## config.mk

```make
export PLATFORM = ihp-sg13g2
export DESIGN_NAME = pc_next_unit
export DESIGN_NICKNAME = d
export VERILOG_FILES = /design/src/rtl/pc_next_unit.sv
export SDC_FILE = /design/constraint.sdc
export NUM_CORES = 1
export LEC_CHECK = 0
export BUFFER_PORTS_ARGS = -buffer_cell sg13g2_buf_4
export CORE_MARGIN = 18
export CORE_UTILIZATION = 52
export CTS_CLUSTER_DIAMETER = 120
export CTS_CLUSTER_SIZE = 4
export DETAILED_ROUTE_END_ITERATION = 8
export GPL_TIMING_DRIVEN = 0
export PLACE_DENSITY = 0.84
export SYNTH_ARGS = -nofsm -noshare
export SYNTH_HDL_FRONTEND = slang
export SYNTH_SLANG_ARGS = --single-unit
```

## constraint.sdc

```tcl
create_clock -name clk -period 2 [get_ports clk]
set_input_delay 0.2 -clock clk [delete_from_list [all_inputs] [get_ports clk]]
set_output_delay 0.2 -clock clk [all_outputs]
set_load 0.02 [all_outputs]
```

## src/rtl/pc_next_unit.sv

```systemverilog
// pc_next_unit -- fetch PC register with registered branch/jump redirect.
//
// Holds the fetch PC and advances it by 4 every non-stalled cycle. A control
// request from decode (taken branch, J/JAL, JR/JALR) has its target computed
// and latched on the accepting edge while the PC still steps over the delay
// slot. The following non-stalled edge loads the latched target and pulses
// redir. Simultaneous requests, or a request arriving while a redirect is
// pending, set the sticky redir_err flag.
//
// Optional build macro: PC_RAS_EN adds a circular return-address stack of
// RAS_DEPTH entries (pushed by linking jumps, popped by JR without link).
// Without it, ras_top reads 0 and ras_empty reads 1.
//
// Ports:
//   clk        clock
//   rst        synchronous active-high reset
//   stall      freeze all state; requests are ignored while high
//   req_pc     address of the requesting control instruction
//   br_valid   conditional-branch request, qualified by br_taken
//   br_taken   branch condition result
//   br_offset  signed word offset of the branch
//   j_valid    J/JAL request
//   j_index    26-bit jump index
//   jr_valid   JR/JALR request
//   jr_target  register target of JR/JALR
//   link       request is JAL/JALR
//   pc_out     current fetch PC (registered)
//   redir      one-cycle pulse: pc_out was just loaded from a target
//   redir_err  sticky protocol-error flag, cleared only by rst
//   ras_top    predicted return address
//   ras_empty  return-address stack is empty
module pc_next_unit #(
    parameter int               WIDTH        = 32,
    parameter logic [WIDTH-1:0] RESET_VECTOR = WIDTH'(32'hBFC0_0000),
    parameter int               RAS_DEPTH    = 4
) (
    input  logic             clk,
    input  logic             rst,
    input  logic             stall,
    input  logic [WIDTH-1:0] req_pc,
    input  logic             br_valid,
    input  logic             br_taken,
    input  logic [15:0]      br_offset,
    input  logic             j_valid,
    input  logic [25:0]      j_index,
    input  logic             jr_valid,
    input  logic [WIDTH-1:0] jr_target,
    input  logic             link,
    output logic [WIDTH-1:0] pc_out,
    output logic             redir,
    output logic             redir_err,
    output logic [WIDTH-1:0] ras_top,
    output logic             ras_empty
);

    typedef enum logic {ST_SEQ, ST_PEND} state_t;

    // Bits of p4 that survive into a J/JAL target (everything above bit 27).
    localparam logic [WIDTH-1:0] J_KEEP_MASK = ~WIDTH'(28'hFFF_FFFF);

    state_t           state_q, state_d;
    logic [WIDTH-1:0] tgt_q;
    logic [WIDTH-1:0] p4, br_tgt, j_tgt, jr_tgt, win_tgt;
    logic             br_req, any_req, multi_req;
    logic             accept, apply, err_set;
    logic [1:0]       addr_unused;

    // ------------------------------------------------------------------
    // Target arithmetic, all modulo 2^WIDTH.
    // ------------------------------------------------------------------
    assign p4     = req_pc + WIDTH'(4);
    assign br_tgt = p4 + {{(WIDTH-18){br_offset[15]}}, br_offset, 2'b00};
    assign j_tgt  = (p4 & J_KEEP_MASK) | WIDTH'({j_index, 2'b00});
    assign jr_tgt = {jr_target[WIDTH-1:2], 2'b00};

    // Word alignment drops the low register bits.
    assign addr_unused = jr_target[1:0];

    assign br_req  = br_valid & br_taken;
    assign any_req = br_req | j_valid | jr_valid;
    // Decode may only raise one request class per cycle; any overlap of the
    // raw valids is a protocol error even though a winner is still chosen.
    assign multi_req = (jr_valid & j_valid) | (jr_valid & br_valid) | (j_valid & br_valid);

    always_comb begin
        if (jr_valid)     win_tgt = jr_tgt;
        else if (j_valid) win_tgt = j_tgt;
        else              win_tgt = br_tgt;
    end

    // ------------------------------------------------------------------
    // Redirect state machine: next state and strobes.
    // ------------------------------------------------------------------
    // NOTE: every always_comb output gets a default first so no path leaves
    // it unassigned, which would otherwise infer a latch.
    always_comb begin
        state_d = state_q;
        accept  = 1'b0;
        apply   = 1'b0;
        err_set = 1'b0;
        if (!stall) begin
            case (state_q)
                ST_SEQ: begin
                    if (any_req) begin
                        accept  = 1'b1;
                        err_set = multi_req;
                        state_d = ST_PEND;
                    end
                end
                ST_PEND: begin
                    apply   = 1'b1;
                    err_set = any_req;
                    state_d = ST_SEQ;
                end
                default: state_d = ST_SEQ;
            endcase
        end
    end

    // NOTE: sequential state uses non-blocking assignments so every register
    // samples the pre-edge values regardless of statement order.
    always_ff @(posedge clk) begin
        if (rst) begin
            state_q   <= ST_SEQ;
            pc_out    <= RESET_VECTOR;
            tgt_q     <= '0;
            redir     <= 1'b0;
            redir_err <= 1'b0;
        end else begin
            state_q <= state_d;
            redir   <= apply;
            if (!stall) begin
                pc_out <= apply ? tgt_q : pc_out + WIDTH'(4);
            end
            if (accept) begin
                tgt_q <= win_tgt;
            end
            if (err_set) begin
                redir_err <= 1'b1;
            end
        end
    end

`ifdef PC_RAS_EN
    // ------------------------------------------------------------------
    // Circular return-address stack. ras_ptr is the next write slot, so the
    // top entry sits at ras_ptr-1; the count saturates so an overflowing
    // push simply overwrites the oldest entry.
    // ------------------------------------------------------------------
    localparam int PTR_W = $clog2(RAS_DEPTH);

    logic [WIDTH-1:0] ras_mem [RAS_DEPTH];
    logic [PTR_W-1:0] ras_ptr;
    logic [PTR_W:0]   ras_cnt;
    logic             ras_push, ras_pop;

    assign ras_push  = accept & link & (j_valid | jr_valid);
    assign ras_pop   = accept & jr_valid & ~link & (ras_cnt != '0);
    assign ras_empty = (ras_cnt == '0);
    assign ras_top   = ras_empty ? '0 : ras_mem[ras_ptr - PTR_W'(1)];

    // NOTE: the stack storage has no reset; entries are only visible once the
    // count covers them, so stale contents can never reach ras_top.
    always_ff @(posedge clk) begin
        if (ras_push) begin
            ras_mem[ras_ptr] <= req_pc + WIDTH'(8);
        end
    end

    always_ff @(posedge clk) begin
        if (rst) begin
            ras_ptr <= '0;
            ras_cnt <= '0;
        end else if (ras_push) begin
            ras_ptr <= ras_ptr + PTR_W'(1);
            if (ras_cnt != (PTR_W+1)'(RAS_DEPTH)) begin
                ras_cnt <= ras_cnt + (PTR_W+1)'(1);
            end
        end else if (ras_pop) begin
            ras_ptr <= ras_ptr - PTR_W'(1);
            ras_cnt <= ras_cnt - (PTR_W+1)'(1);
        end
    end
`else
    logic ras_unused;

    assign ras_unused = link;
    assign ras_top    = '0;
    assign ras_empty  = 1'b1;
`endif

endmodule

```

# Word-level counts from Yosys, hierarchy flattened
# Index checks and enable logic that the tools add are counted.
totals:
  ff_bits: 67
  output_inout_bits: 67
classes:
  addsub: 3
  n_mux: 12
  bitwise: 10
ops:
  columns: ["op", "n"]
  rows:
  - ["32-bit two-way mux", 3]
  - ["32-bit by 3-bit adder with 32-bit output, second input constant", 2]
  - ["32-bit adder", 1]
  - ["32-bit by 28-bit OR with 32-bit output", 1]
  - ["1-bit two-way mux", 7]
  - ["1-bit bitwise AND", 4]
  - ["1-bit OR", 4]
  - ["1-bit one-hot mux with 2 select lines", 2]
  - ["1-bit NOT", 1]

# Logic depth before layout (Yosys ltp)
# Gate-level depths: netlist of run 1.
depth:
  depth_word: 6
  mapped_depth: 17

# Least setup slack after synthesis of run 1
# Ideal clock, no wire load.
synth_path:
  path_type: "input -> register"
  start: "in req_pc[3]"
  end: "reg tgt_q[22]"
  n_path_buf: 3
  required_time_ns: 1.878
  arrival_ns: 2.078
  stages: 15
  slack_ns: -0.201
  cell_sequence: "buf_8 > and3_2 > buf_8 > a221oi_1 > a21o_1 > nand4_1 > a221oi_1 > nor3_1 > nor4_2 > a221oi_1 > buf_4 > a22oi_1 > mux2_1 > a221oi_1 > nor2_1"
synth_via:
  elab_chain_cells: 4
synth_lines:
  columns: ["item", "line", "rtl"]
  rows:
  - ["from (decl)", "40", "input logic [WIDTH-1:0] req_pc,"]
  - ["32-bit by 3-bit adder with 32-bit output", "71", "assign p4 = req_pc + WIDTH'(4);"]
  - ["32-bit adder", "72", "assign br_tgt = p4 + {{(WIDTH-18){br_offset[15]}}, br_offset, 2'b00};"]
  - ["32-bit two-way mux", "87", "else if (j_valid) win_tgt = j_tgt;"]
  - ["32-bit two-way mux", "86", "if (jr_valid) win_tgt = jr_tgt;"]
  - ["to (signal assigned)", "136", "tgt_q <= win_tgt;"]
  - ["to (decl)", "62", "logic [WIDTH-1:0] tgt_q;"]
# No other way between the ends.
# A chain may end at the register's enable or synchronous reset.

# Worst setup path in the final report of run 1
layout_path:
  start: "in req_pc[11]"
  end: "reg tgt_q[30]"
layout_via:
  elab_chain_cells: 4
  elab_cells_between_ends: 5
  cone_classes: "add/sub: 2; mux: 2; bitwise: 1"
layout_lines:
  columns: ["item", "line"]
  rows:
  - ["32-bit by 3-bit adder with 32-bit output (*)", "71"]
  - ["32-bit adder / 32-bit by 28-bit OR with 32-bit output (equally long branches)", "72, 73"]
  - ["32-bit two-way mux (*)", "87"]
  - ["32-bit two-way mux (*)", "86"]
# Mark *: on every way between the ends. The rest lies on a longest branch, timed or not.

==> qor.yml, run 1 <==
timing:
  period_share_pct: 110
  clock-skew-final_ns: 0.00390
  setup_viol_count_final: 15
  period_needed_ns: 2.21
  hold_viol: 0
  drv_fanout: 1
  tns_ns: -2.00
  max-slew-margin-rel_pct: 86.8
  setup_ws_ns: -0.206
  finalMaxSlewViolations: 0
  worstMarginPinSlew_ns: 0.332
  rsz0062_at_grt: "yes"
  timing.fmax_mhz: 453
route:
  vias: 9642
  wl_per_cell_um: 27.1
  routed_via_density: 6.46
  ant_nets: 0
  drt-initial-drc-count: 1127
  dr.pass1.iters: 5
  drc_errors: 0
  wl_mm: 40.4
critical_path:
  crit_chain: "buf_2, buf_8, nand3_1, buf_4, nor4_2, buf_2, buf_1, buf_1, nand2_2, mux2_1, nand3_1, a22oi_1, buf_4, buf_1, nand4_1, a221oi_1, xnor2_1, a21o_1"
  critPathRequiredTime_ns: 2.17
  r2r_cells: 10
  cp_data_arrival_time_ns: 2.38
  r2r-end: "pc_out[31]"
  crit_slowest_cell: "mux2_1"
  start_kind: "input port"
  path_class: "in2reg"
  crit_path_end_kind: "flop"
  critPathTopFamily: "buffers and inverters"
  slowest_delay_ns: 0.20
  cp_max_fo: 6
  rr_startpoint: "pc_out[14]"
  crit_top_cell: "buf_1"
  reg2reg_setup_slack_ns: 0.10
  critPathBufInv: 8
clock_tree:
  cts_tree: "built"
  ctsHoldBuffers: 0
  cts_buffers: 17
  cts_max_level: 4
  clockBufferDepth: 2
  clk_pin_slew_worst_paths_ns: 0.03
  clock_sinks: 67
  cts-root-buf: "buf_8"
  insertion_delay_ns: 0.29
layout:
  drive_above_1_share_pct: 17.8
  post-route-cell-area_um2: 18200
  num_antenna_cells: 0
  nNetsFinal: 1595
  area_growth_pct: 38.5
  final_util_pct: 74.1
placement:
  place_area_um2: 16000
  place_congestion: 0.545
  port-buffer-count: 112
  dp_hpwl_mm: 29.7
hold_path:
  holdPathEnd: "tgt_q[0]"
  holdPathStages: 3
  hp-class: "in2reg"
  hold_start: "req_pc[0]"
grt:
  grt_max_degree: 17
  overflow: 0
  grtUsageTotal_pct: 13.3
  grt_pass1_vias: 8775
  antenna_found_initial: 0
  grt_pass1_wl_mm: 59.8
job:
  maxCapViolations: 0
die:
  start_util_pct: 53.5
  die_h_um: 195
  num_rows: 41
  taps: 0
  die_area_um2: 38100
  core-area_um2: 24600
  io_pins: 181
  die_x_um: 195
power:
  powerDensity_nw_per_um2: 258
  p_leak_nw: 543
  vdd_drop_max_mv: 5.52
synthesis:
  netlist_instances: 1082
  syn_area_per_cell_um2: 12.2
  ys_seq_area_share_pct: 24.9
  synth.ff_latch_count: 67
  ys_dominant_reg_cell: "dfrbpq_1"
  yosysWarnings: 1
  synth_area_um2: 13200
  ys_types: 43
outcome:
  status: "finished, violations left"
  failed_checks: "fanout limit, setup timing"
[where the power goes]
part           total, mW  switching (mW)  internal (mW)
clock network       1.71           0.491           1.21
logic               1.07           0.590          0.483
registers           1.93          0.0391           1.89
total               4.70            1.12           3.58
[through the flow]
stage / cells / total power [mW] / setup WS [ns] / hold WS, ns
after global routing: 1492 / 4.87 / -0.293 / 0.0762
after CTS: 1461 / 4.63 / -0.00397 / 0.0773
after floorplan: 1180 / 2.53 / -0.167 / 0.263
final: 1492 / 4.70 / -0.206 / 0.0862
after global placement: 1292 / 2.80 / -0.584 / 0.286
after detailed placement: 1358 / 2.85 / -0.775 / 0.291
[flip-flops by register name, summed over array words and instances (netlist names)]
| register | cells |
|---|---|
| pc_out | 32 |
| redir | 1 |
| tgt_q | 32 |
| redir_err | 1 |
| state_q | 1 |
[Yosys cell counts, types with 2 or more instances]
library cell    n  area share (%)
a21oi_1       117             8.1
nor4_1         15             1.2
xnor2_1        53             5.8
buf_2          10            0.69
buf_1         103             5.7
nor3_2          2            0.25
a21o_1         17             1.6
xor2_1         12             1.3
or4_1           2            0.22
nor2_2          2            0.17
inv_2           2            0.11
or2_2           2            0.17
and4_1         13             1.4
nor2b_1         6            0.41
nand2_1        95             5.2
nand3_1        43             3.0
and2_1         26             1.8
nand2_2         2            0.17
nor2_1        111             6.1
or3_2           2            0.22
and3_1         16             1.5
inv_1          46             1.9
or3_1           2            0.19
a22oi_1        34             2.8
buf_8          14             2.5
dfrbpq_1       67              25
a221oi_1       22             2.4
nor3_1         31             2.1
o21ai_1       105             7.2
nand2b_1       23             1.6
mux2_1         18             2.5
nand3b_1        4            0.39
or2_1          14            0.96
nand4_1        27             2.2
buf_4          12             1.3
nor4_2          4            0.66
and3_2          2            0.19
[cell usage in the layout (no fill, tap or decap), types with 6 or more instances in the layout]
cell type | synthesis | final
o21ai_1 | 105 | 105
buf_8 | 14 | 20
inv_1 | 46 | 58
a21oi_2 | 1 | 9
nor2b_1 | 6 | 6
nor4_1 | 15 | 8
mux2_1 | 18 | 17
and2_1 | 26 | 24
tielo | 1 | 32
nor2_2 | 2 | 11
xor2_1 | 12 | 12
buf_4 | 12 | 121
dfrbpq_1 | 67 | 64
and3_1 | 16 | 15
buf_16 | 1 | 26
nor3_2 | 2 | 9
buf_2 | 10 | 33
a21oi_1 | 117 | 109
and4_1 | 13 | 12
nand4_1 | 27 | 27
tiehi | 1 | 68
buf_1 | 103 | 239
xnor2_1 | 53 | 53
a21o_1 | 17 | 17
a22oi_1 | 34 | 34
nand3_1 | 43 | 43
nand2b_1 | 23 | 23
a221oi_1 | 22 | 22
nor2_1 | 111 | 102
nor3_1 | 31 | 24
nand2_1 | 95 | 89
nor4_2 | 4 | 11
nand2_2 | 2 | 8
or2_1 | 14 | 14
[worst min-delay path, delay by kind of cell]
| kind | cells | cell delay (ns) |
|---|---|---|
| buffers and inverters | 1 | 0.06 |
| AO/OA/AOI/OAI | 1 | 0.05 |
| AND/OR/NAND/NOR | 1 | 0.03 |
[per-layer routing]
metal   up-vias  track usage [%]  wire (um)
Metal1     4493                -          -
Metal2     4357             34.6      19000
Metal3      773             19.1      16000
Metal4       19             1.54       5340
Metal5        -                0         56
[logic make-up after synthesis]
group,count (synthesis),share of synthesized area (%)
flip-flops,67,24.9
other,2,0.110
AND/OR/NAND/NOR,445,30.4
buffers and inverters,189,12.7
AO/OA/AOI/OAI,296,22.3
multiplexers,18,2.48
XOR/XNOR,65,7.16
[layout make-up]
cell class,count,area [um^2]
timing repair buffer,288,3210
inverter,48,267
tie,100,726
clock buffer,17,749
buffer,135,1490
clock inverter,13,70.8
multi-input combinational,824,8440
sequential,67,3290
fill,1117,6380
[timing repair]
item,CTS,global route
resized for setup,65,35
setup buffers,76,39
pin swaps,52,52
setup endpoints to repair,30,32
[worst max path at each step]
stage | cells after the start | endpoint | start
global route | 19 | tgt_q[26] | req_pc[11]
global placement | 14 | tgt_q[30] | req_pc[7]
detailed placement | 16 | tgt_q[30] | req_pc[6]
floorplan | 15 | tgt_q[22] | req_pc[4]
CTS | 18 | tgt_q[31] | req_pc[5]
finish | 18 | tgt_q[30] | req_pc[11]
Power figures use the tool's default switching activity.
==> run 2: changes to the inputs <==
==> constraint.sdc (replaced) <==
create_clock -name clk -period 2 [get_ports clk]
set_input_delay 0.2 -clock clk [delete_from_list [all_inputs] [get_ports clk]]
set_output_delay 0.2 -clock clk [all_outputs]
set_load 0.01 [all_outputs]
==> qor.yml, run 2 (synthesis results as in run 1) <==
route:
  wl_metal2_mm: 19.3
  routed_via_density: 6.41
  dr.pass1.iters: 5
  drc_errors: 0
  wl_per_cell_um: 26.8
  wl_metal3_mm: 15.7
  wl_mm: 39.6
  ant_nets: 0
  vias: 9455
  drt-initial-drc-count: 945
  route.metal4.wl_mm: 4.56
critical_path:
  start_kind: "input port"
  crit_slowest_cell: "nor4_2"
  critPathRequiredTime_ns: 2.18
  rr_startpoint: "pc_out[2]"
  crit_chain: "buf_8, buf_8, buf_16, nand4_1, a21o_1, a221oi_1, nand4_1, buf_2, a221oi_1, nor3_1, nor4_2, a221oi_1, buf_4, a22oi_1, mux2_1, a221oi_1, nor2_1"
  reg2reg_setup_slack_ns: 0.05
  cp_data_arrival_time_ns: 2.41
  crit_top_cell: "a221oi_1"
  critPathTopFamily: "compound AO/OA/AOI/OAI gates"
  startpoint: "req_pc[5]"
  r2r_cells: 13
  crit_path_end_kind: "flop"
  path_depth: 17
  path_class: "in2reg"
  r2r-end: "pc_out[19]"
  crit_end: "tgt_q[22]"
  cp_max_fo: 8
  critPathBufInv: 5
  slowest_delay_ns: 0.25
die:
  num_rows: 41
  die_h_um: 195
  start_util_pct: 53.5
  die_x_um: 195
  io_pins: 181
  core-area_um2: 24600
  die_area_um2: 38100
  taps: 0
timing:
  hold_viol: 0
  setup_viol_count_final: 16
  timing.fmax_mhz: 447
  rsz0062_at_grt: "yes"
  drv_fanout: 1
  clock-skew-final_ns: 0.00494
  tns_ns: -2.70
  period_needed_ns: 2.24
  finalMaxSlewViolations: 0
  max-slew-margin-rel_pct: 86.9
  worstMarginPinSlew_ns: 0.330
  setup_ws_ns: -0.236
  period_share_pct: 112
layout:
  fillCellCount: 1172
  area_growth_pct: 37.4
  largestRegisters: "pc_out: 32 flops, tgt_q: 32 flops"
  drive_above_1_share_pct: 17.6
  final_cell_mix: "227 x buf_1, 124 x buf_4, 108 x a21oi_1"
  nNetsFinal: 1579
  final_common_cell: "buf_1"
  num_antenna_cells: 0
  post-route-cell-area_um2: 18100
grt:
  grt_pass1_wl_mm: 59.1
  grtUsageTotal_pct: 13.2
  grt_pass1_vias: 8564
  overflow: 0
  grt_max_degree: 17
  antenna_found_initial: 0
clock_tree:
  cts-root-buf: "buf_8"
  cts_max_level: 4
  cts_buffers: 17
  insertion_delay_ns: 0.29
  clk_pin_slew_worst_paths_ns: 0.03
  clock_sinks: 67
  cts_tree: "built"
  ctsHoldBuffers: 0
  clockBufferDepth: 2
outcome:
  failed_checks: "fanout limit, setup timing"
  status: "finished, violations left"
placement:
  place_congestion: 0.533
  port-buffer-count: 112
  dp_hpwl_mm: 29.9
  place_area_um2: 16000
power:
  vdd_drop_max_mv: 6.32
  powerDensity_nw_per_um2: 258
  p_leak_nw: 545
  total_power_mw: 4.68
job:
  maxCapViolations: 0
hold_path:
  hp-class: "in2reg"
run 2: tightest hold or removal path: cells and delay by family:
| kind | cells | cell delay (ns) |
|---|---|---|
| buf+inv | 1 | 0.06 |
| compound gates | 1 | 0.05 |
| simple gates | 1 | 0.03 |
run 2: power by group:
part	internal, mW	total, mW	switching, mW
registers	1.89	1.93	0.0394
logic	0.478	1.04	0.562
clock network	1.21	1.71	0.494
run 2: metal layers:
metal / up-vias / GRT usage [%] / part of all wire (%)
Metal4: 10 / 1.32 / 12
Metal5: - / 0 / 0.14
Metal1: 4462 / - / -
Metal3: 679 / 18.5 / 40
Metal2: 4304 / 35.3 / 49
run 2: area by class of cell:
| cell class | instances | area, um^2 | share of cell area, % |
|---|---|---|---|
| multi-input combinational | 824 | 8420 | 46.5 |
| clock buffer | 17 | 749 | 4.14 |
| inverter | 48 | 267 | 1.47 |
| clock inverter | 13 | 70.8 | 0.391 |
| timing repair buffer | 270 | 3100 | 17.1 |
| tie | 100 | 726 | 4.01 |
| sequential | 67 | 3290 | 18.2 |
| buffer | 137 | 1480 | 8.19 |
run 2: worst min-delay path by stage:
stage,start,to,slack [ns],cells past startpoint
floorplan,tgt_q[25],tgt_q[25],0.26,2
global placement,tgt_q[0],tgt_q[0],0.28,2
global route,req_pc[1],tgt_q[1],0.08,3
finish,req_pc[1],tgt_q[1],0.08,3
CTS,req_pc[1],tgt_q[1],0.07,3
detailed placement,tgt_q[1],tgt_q[1],0.29,2
run 2: timing repair:
item | 4_1_cts | 5_1_grt
endpoints found under the setup margin | 33 | 32
pin swaps | 42 | 39
gates resized for setup | 61 | 30
setup buffers | 60 | 34
hold endpoints to repair | 0 | 0
run 2: through the flow:
step | utilization [%] | std cells | hold slack (ns) | setup slack (ns)
after global placement | 63.1 | 1292 | 0.282 | -0.578
after floorplan | - | 1180 | 0.263 | -0.167
after detailed placement | 65.1 | 1358 | 0.287 | -0.848
after global routing | 73.5 | 1476 | 0.0781 | -0.387
final | 73.5 | 1476 | 0.0849 | -0.236
after CTS | 72.0 | 1445 | 0.0748 | -0.0601
